**src/rtl/sha256_pkg.sv**
```systemverilog
// +----------------------------------------------------------------------------+
// | sha256_pkg: constants, state encoding and sigma helpers shared by SHA-256  |
// | Rev 1.0                                                                    |
// +----------------------------------------------------------------------------+
`default_nettype none

package sha256_pkg;

  localparam int BLOCK_WORDS = 16;
  localparam int ROUNDS      = 64;

  typedef enum logic [0:0] {
    LOAD   = 1'b0,
    EXPAND = 1'b1
  } state_t;

  function automatic logic [31:0] sigma0(input logic [31:0] x);
    return {x[6:0], x[31:7]} ^ {x[17:0], x[31:18]} ^ {3'b000, x[31:3]};
  endfunction

  function automatic logic [31:0] sigma1(input logic [31:0] x);
    return {x[16:0], x[31:17]} ^ {x[18:0], x[31:19]} ^ {10'b0, x[31:10]};
  endfunction

endpackage

`default_nettype wire

```
**src/rtl/sha256_msg_schedule_if.sv**
```systemverilog
// +----------------------------------------------------------------------------+
// | sha256_msg_schedule_if: word input stream and schedule output bundle       |
// | Rev 1.0                                                                    |
// +----------------------------------------------------------------------------+
`default_nettype none

interface sha256_msg_schedule_if;
  logic        valid_i;
  logic [31:0] M_i;
  logic        w_valid_o;
  logic [31:0] w_o;
  logic [5:0]  t_o;
  logic        last_o;
  logic        busy_o;
  logic        overflow_o;

  modport master (
    output valid_i, M_i,
    input  w_valid_o, w_o, t_o, last_o, busy_o, overflow_o
  );

  modport slave (
    input  valid_i, M_i,
    output w_valid_o, w_o, t_o, last_o, busy_o, overflow_o
  );
endinterface

`default_nettype wire

```
**src/rtl/sha256_w_expand.sv**
```systemverilog
// +----------------------------------------------------------------------------+
// | sha256_w_expand: combinational W[t] from W[t-2], W[t-7], W[t-15], W[t-16]  |
// | Rev 1.0                                                                    |
// +----------------------------------------------------------------------------+
`default_nettype none

module sha256_w_expand
  import sha256_pkg::*;
(
  input  wire logic [31:0] i_w2,
  input  wire logic [31:0] i_w7,
  input  wire logic [31:0] i_w15,
  input  wire logic [31:0] i_w16,
  output logic      [31:0] o_w
);

  assign o_w = sigma1(i_w2) + i_w7 + sigma0(i_w15) + i_w16;

endmodule

`default_nettype wire

```
**src/rtl/sha256_msg_schedule.sv**
```systemverilog
// +----------------------------------------------------------------------------+
// | sha256_msg_schedule: loads 16 block words, then expands W[16..63]          |
// | Rev 1.0                                                                    |
// +----------------------------------------------------------------------------+
`default_nettype none

module sha256_msg_schedule
  import sha256_pkg::*;
(
  input wire logic               clk,
  input wire logic               rst,
  sha256_msg_schedule_if.slave   bus
);

  state_t      r_state;
  state_t      w_next;
  logic [5:0]  r_cnt;
  logic [31:0] r_buf [BLOCK_WORDS];
  logic [31:0] r_w;
  logic [5:0]  r_t;
  logic        r_wv;
  logic        r_last;
  logic        r_busy;
  logic        r_ovf;

  logic [3:0]  w_idx;
  logic [31:0] w_new;
  logic        w_last_word;
  logic        w_final;

  assign w_idx       = r_cnt[3:0];
  assign w_last_word = (r_state == LOAD) && bus.valid_i && (w_idx == 4'd15);
  assign w_final     = (r_state == EXPAND) && (r_cnt == 6'(ROUNDS - 1));

  // Circular buffer taps: slot i holds W[t-16]; the others are offsets mod 16.
  sha256_w_expand u_expand (
    .i_w2  (r_buf[w_idx + 4'd14]),
    .i_w7  (r_buf[w_idx + 4'd9]),
    .i_w15 (r_buf[w_idx + 4'd1]),
    .i_w16 (r_buf[w_idx]),
    .o_w   (w_new)
  );

  always_comb begin
    w_next = r_state;
    if (r_state == LOAD) begin
      if (w_last_word) w_next = EXPAND;
    end else begin
      if (w_final) w_next = LOAD;
    end
  end

  always_ff @(posedge clk or posedge rst) begin
    if (rst) r_state <= LOAD;
    else     r_state <= w_next;
  end

  always_ff @(posedge clk or posedge rst) begin
    if (rst) begin
      r_cnt  <= '0;
      r_w    <= '0;
      r_t    <= '0;
      r_wv   <= 1'b0;
      r_last <= 1'b0;
      r_busy <= 1'b0;
      r_ovf  <= 1'b0;
      for (int k = 0; k < BLOCK_WORDS; k++) r_buf[k] <= '0;
    end else begin
      r_wv   <= 1'b0;
      r_last <= 1'b0;
      if (r_state == LOAD) begin
        if (bus.valid_i) begin
          r_buf[w_idx] <= bus.M_i;
          r_w          <= bus.M_i;
          r_t          <= r_cnt;
          r_wv         <= 1'b1;
          r_cnt        <= r_cnt + 6'd1;
        end
      end else begin
        r_buf[w_idx] <= w_new;
        r_w          <= w_new;
        r_t          <= r_cnt;
        r_wv         <= 1'b1;
        r_last       <= w_final;
        r_cnt        <= w_final ? 6'd0 : r_cnt + 6'd1;
      end
      // Held through the cycle that presents W[63].
      r_busy <= (w_next == EXPAND) || (r_state == EXPAND);
      r_ovf  <= r_ovf | ((r_state == EXPAND) && bus.valid_i);
    end
  end

  assign bus.w_valid_o  = r_wv;
  assign bus.w_o        = r_w;
  assign bus.t_o        = r_t;
  assign bus.last_o     = r_last;
  assign bus.busy_o     = r_busy;
  assign bus.overflow_o = r_ovf;

endmodule

`default_nettype wire

```
**src/flat_wrapper.sv**
```systemverilog
// flat-port wrapper written by rule: the top's interface ports become plain ports
module sha256_msg_schedule_flat import sha256_pkg::*;
  (clk, rst, bus_valid_i, bus_M_i, bus_w_valid_o, bus_w_o, bus_t_o, bus_last_o, bus_busy_o, bus_overflow_o);
  sha256_msg_schedule_if bus_i ();
  input wire logic clk;
  input wire logic rst;
  input wire logic [$bits(bus_i.valid_i)-1:0] bus_valid_i;
  input wire logic [$bits(bus_i.M_i)-1:0] bus_M_i;
  output wire logic [$bits(bus_i.w_valid_o)-1:0] bus_w_valid_o;
  output wire logic [$bits(bus_i.w_o)-1:0] bus_w_o;
  output wire logic [$bits(bus_i.t_o)-1:0] bus_t_o;
  output wire logic [$bits(bus_i.last_o)-1:0] bus_last_o;
  output wire logic [$bits(bus_i.busy_o)-1:0] bus_busy_o;
  output wire logic [$bits(bus_i.overflow_o)-1:0] bus_overflow_o;
  assign bus_i.valid_i = bus_valid_i;
  assign bus_i.M_i = bus_M_i;
  assign bus_w_valid_o = bus_i.w_valid_o;
  assign bus_w_o = bus_i.w_o;
  assign bus_t_o = bus_i.t_o;
  assign bus_last_o = bus_i.last_o;
  assign bus_busy_o = bus_i.busy_o;
  assign bus_overflow_o = bus_i.overflow_o;
  sha256_msg_schedule u_core (.clk(clk), .rst(rst), .bus(bus_i));
endmodule
```
**config.mk**
```make
export PLATFORM = asap7
export DESIGN_NAME = sha256_msg_schedule_flat
export DESIGN_NICKNAME = d
export VERILOG_FILES = /design/src/rtl/sha256_pkg.sv /design/src/rtl/sha256_msg_schedule_if.sv /design/src/rtl/sha256_w_expand.sv /design/src/rtl/sha256_msg_schedule.sv /design/src/flat_wrapper.sv
export SDC_FILE = /design/constraint.sdc
export NUM_CORES = 2
export LEC_CHECK = 0
export ABC_AREA = 1
export BUFFER_PORTS_ARGS = -buffer_cell BUFx2_ASAP7_75t_R
export CAP_MARGIN = 40
export CELL_PAD_IN_SITES_DETAIL_PLACEMENT = 1
export CELL_PAD_IN_SITES_GLOBAL_PLACEMENT = 2
export CORE_ASPECT_RATIO = 1.1
export CORE_MARGIN = 1.5
export CORE_UTILIZATION = 47
export CORNER = BC
export DETAILED_ROUTE_END_ITERATION = 6
export HOLD_SLACK_MARGIN = 6.0
export PLACE_DENSITY_LB_ADDON = 0.1
export RECOVER_POWER = 100
export SYNTH_ARGS = -nofsm -noshare
export SYNTH_HDL_FRONTEND = slang
export SYNTH_HIERARCHICAL = 1
export SYNTH_MINIMUM_KEEP_SIZE = 0
export SYNTH_SLANG_ARGS = --single-unit
```
**constraint.sdc**
```tcl
# times in ps, capacitances in fF
create_clock -name clk -period 2870 [get_ports clk]
set_input_delay 143.5 -clock clk [delete_from_list [all_inputs] [get_ports clk]]
set_output_delay 143.5 -clock clk [all_outputs]
set_load 5 [all_outputs]
```
==> reports/metrics.yaml <==
run_status: "finished with violations"
violations: "max-capacitance violations, max-slew violations"
detail-route-antenna-nets: 0
clk_root_buffer_cell: "BUFx8"
fin_tns_setup_ps: 0
tritoncts.num_buffers: 35
cts_repair_resize_count: 0
cts.htree.levels: 2
grt-ovfl-total: 0
postSynthAreaPerCell_um2: 0.131
timing.max_slew.rel_slack_pct: -28.9
slew_at_the_pin_closest_to_its_max_slew_limit_ps: 412
max_freq_mhz: 848
overall_die_area_um2: 1730
drt_via_density: 8.41
rsz0062_at_grt: "false"
grt_first_pass_wirelength_mm: 30.3
worst_ep_arrival_time_ps: 1239
core_area_um2: 1480
synth_seq_cells: 561
share_of_the_synthesized_area_in_the_top_cell_type_pct: 30.4
design.portCount: 77
post-synth-top-count-cell: "NOR2x1"
gpl.final_weighted_congestion: 0.623
fin_nets: 5827
placementRows: 149
finalMaxSlewViolations: 208
final_hold_violation_count: 0
crit_type: "register to register"
largest_net_degree_at_the_start_of_global_routing: 100
synth_instances: 5357
synthFlopType: "DFFASRHQNx1"
r2r.worst_path.cells: 27
cts_tree: "built"
ys.warnings.count: 34
die-width_um: 39.8
drcViolationCount: 0
finalWirelength_mm: 21.6
synth_top_area_cell: "DFFASRHQNx1"
cts_setup_buffers: 0
skew_ps: 9.77
clk_pin_slew_ps: 14
cts_sinks: 561
post-route-min-period_ps: 1179
timing.hold.worst.class: "register to register"
yosys.cell_types.count: 41
fillerInstances: 10100
first_global_vias: 44800
clockBufferDepth: 3
critical_path_required_ps: 2930
worstSkewPairLatency_ps: 78
hpwlAfterDp_mm: 14.5
worst_setup_path_start_kind: "register"
antenna-diode-count: 0
drtPass1Iterations: 5
netlist_area_um2: 700
syn_to_final_growth_pct: 5.76
final_layout_size_suffix_gt1_share_pct: 12.1
start_util_pct: 47.3
setup-violations-final: 0
hold_path_depth: 1
globalRouteTotalUtil_pct: 14.6
ys_top_cells_by_count: "1299 x NOR2x1, 586 x OAI21x1, 561 x DFFASRHQNx1"
routed-via-count: 51500
cts_hold_buffers: 0
die_height_um: 43.5
synth_seq_area_share_pct: 30.4
critical_path.endpoint_type: "register"
synth_top_cells_by_area: "DFFASRHQNx1 30%, NOR2x1 16%, NOR3x1 10%"
max_cap_viol_count: 2
detailedRoute.firstIterationViolations: 992
finalCritPeriodShare_pct: 41.1
crit_path_max_fanout: 54
port_buffers: 76
synthArstFlopShare_pct: 100
wl_per_cell_um: 3.52
-- area by class of cell --
type	instances	area (µm²)	share of cell area [%]
Tap cell	373	10.9	1.47
Inverter	334	14.9	2.01
Timing Repair Buffer	186	22.6	3.05
Multi-Input combinational cell	4051	440	59.4
Clock buffer	53	13.5	1.82
Sequential cell	561	213	28.7
Tie cell	561	24.5	3.32
Clock inverter	8	1.18	0.160
-- cells in the final DEF, fill, tap and decap left out, types with 27 or more instances in the layout --
| cell | n |
|---|---|
| AND2x2 | 81 |
| AO22x1 | 30 |
| OA21x2 | 139 |
| NOR3x1 | 437 |
| FAx1 | 62 |
| XNOR2x2 | 27 |
| TIEHIx1 | 561 |
| BUFx2 | 105 |
| AO21x1 | 491 |
| BUFx3 | 39 |
| BUFx16f | 60 |
| NAND2x1 | 363 |
| OAI21x1 | 586 |
| INVx1 | 326 |
| NOR2x1 | 1297 |
| XOR2x2 | 142 |
| DFFASRHQNx1 | 561 |
| AOI21x1 | 263 |
-- metrics by stage --
stage | cells | setup WS [ps] | cell area [µm²] | util, % | hold WS [ps]
after detailed placement | 6061 | 1987 | 726 | 49.1 | 43.6
after global placement | 6032 | 1950 | 717 | 48.4 | 43.1
after global routing | 6127 | 1658 | 740 | 50.0 | 45.2
after CTS | 6122 | 1986 | 741 | 50.1 | 43.8
final | 6127 | 1691 | 740 | 50.0 | 43.8
after floorplan | 5917 | 1645 | 724 | - | 41.6
-- registers in the layout (all words and copies together) (netlist names) --
name,count
u_core/bus.overflow_o,1
u_core/r_cnt,6
u_core/bus.w_o,32
u_core/bus.w_valid_o,1
u_core/r_buf,512
u_core/bus.last_o,1
u_core/r_state,1
u_core/bus.t_o,6
u_core/bus.busy_o,1
-- metal layers --
layer / vias up / global-route usage (%) / wire length, µm
M6: 0 / 0 / 0
M7: - / 0 / 0
M1: 17500 / - / -
M3: 3017 / 30.9 / 10900
M2: 30800 / 35.6 / 8370
M4: 179 / 2.80 / 2010
M5: 0 / 1.49 / 301
-- kinds of logic after synthesis --
family	Yosys count	share of synthesized area (%)
buffers and inverters	744	6.78
and+or+nand+nor	2257	33.0
adders and majority gates	72	2.00
xor gates and xnor gates	181	4.17
other	1	0.00625
DFF	561	30.4
AOI/OAI and AO/OA	1541	23.6
-- path summary, 6_finish.rpt --
path                                   start                    to  slack, ps
min in group asynchronous                rst  u_core/bus.w_valid_o        104
max                          u_core/r_cnt[1]     u_core/r_buf[509]       1691
max reg2reg                  u_core/r_cnt[1]     u_core/r_buf[509]       1691
max in group asynchronous                rst    u_core/bus.w_o[11]       2339
min reg2reg                u_core/r_buf[363]     u_core/r_buf[363]         44
min                        u_core/r_buf[363]     u_core/r_buf[363]         44
-- worst max-delay path, cell delays in order (launching register included) --
cell,delay (ps)
DFFASRHQNx1,55
BUFx2,59
BUFx2,108
NAND2x1,157
BUFx2,80
XOR2x2,74
BUFx2,58
OA21x2,32
AOI22x1,24
XOR2x2,34
XOR2x2,26
FAx1,34
INVx1,14
FAx1,55
INVx1,21
FAx1,20
OR3x1,26
NAND2x1,15
AO21x1,25
AOI21x1,16
OR2x2,21
NAND2x1,13
XOR2x1,17
INVx1,6
OA21x2,16
INVx1,50
NOR2x1,26
AOI21x1,13
Power is not shown: default switching activity piles up to over one toggle a cycle in this logic, so the estimate is an artifact.
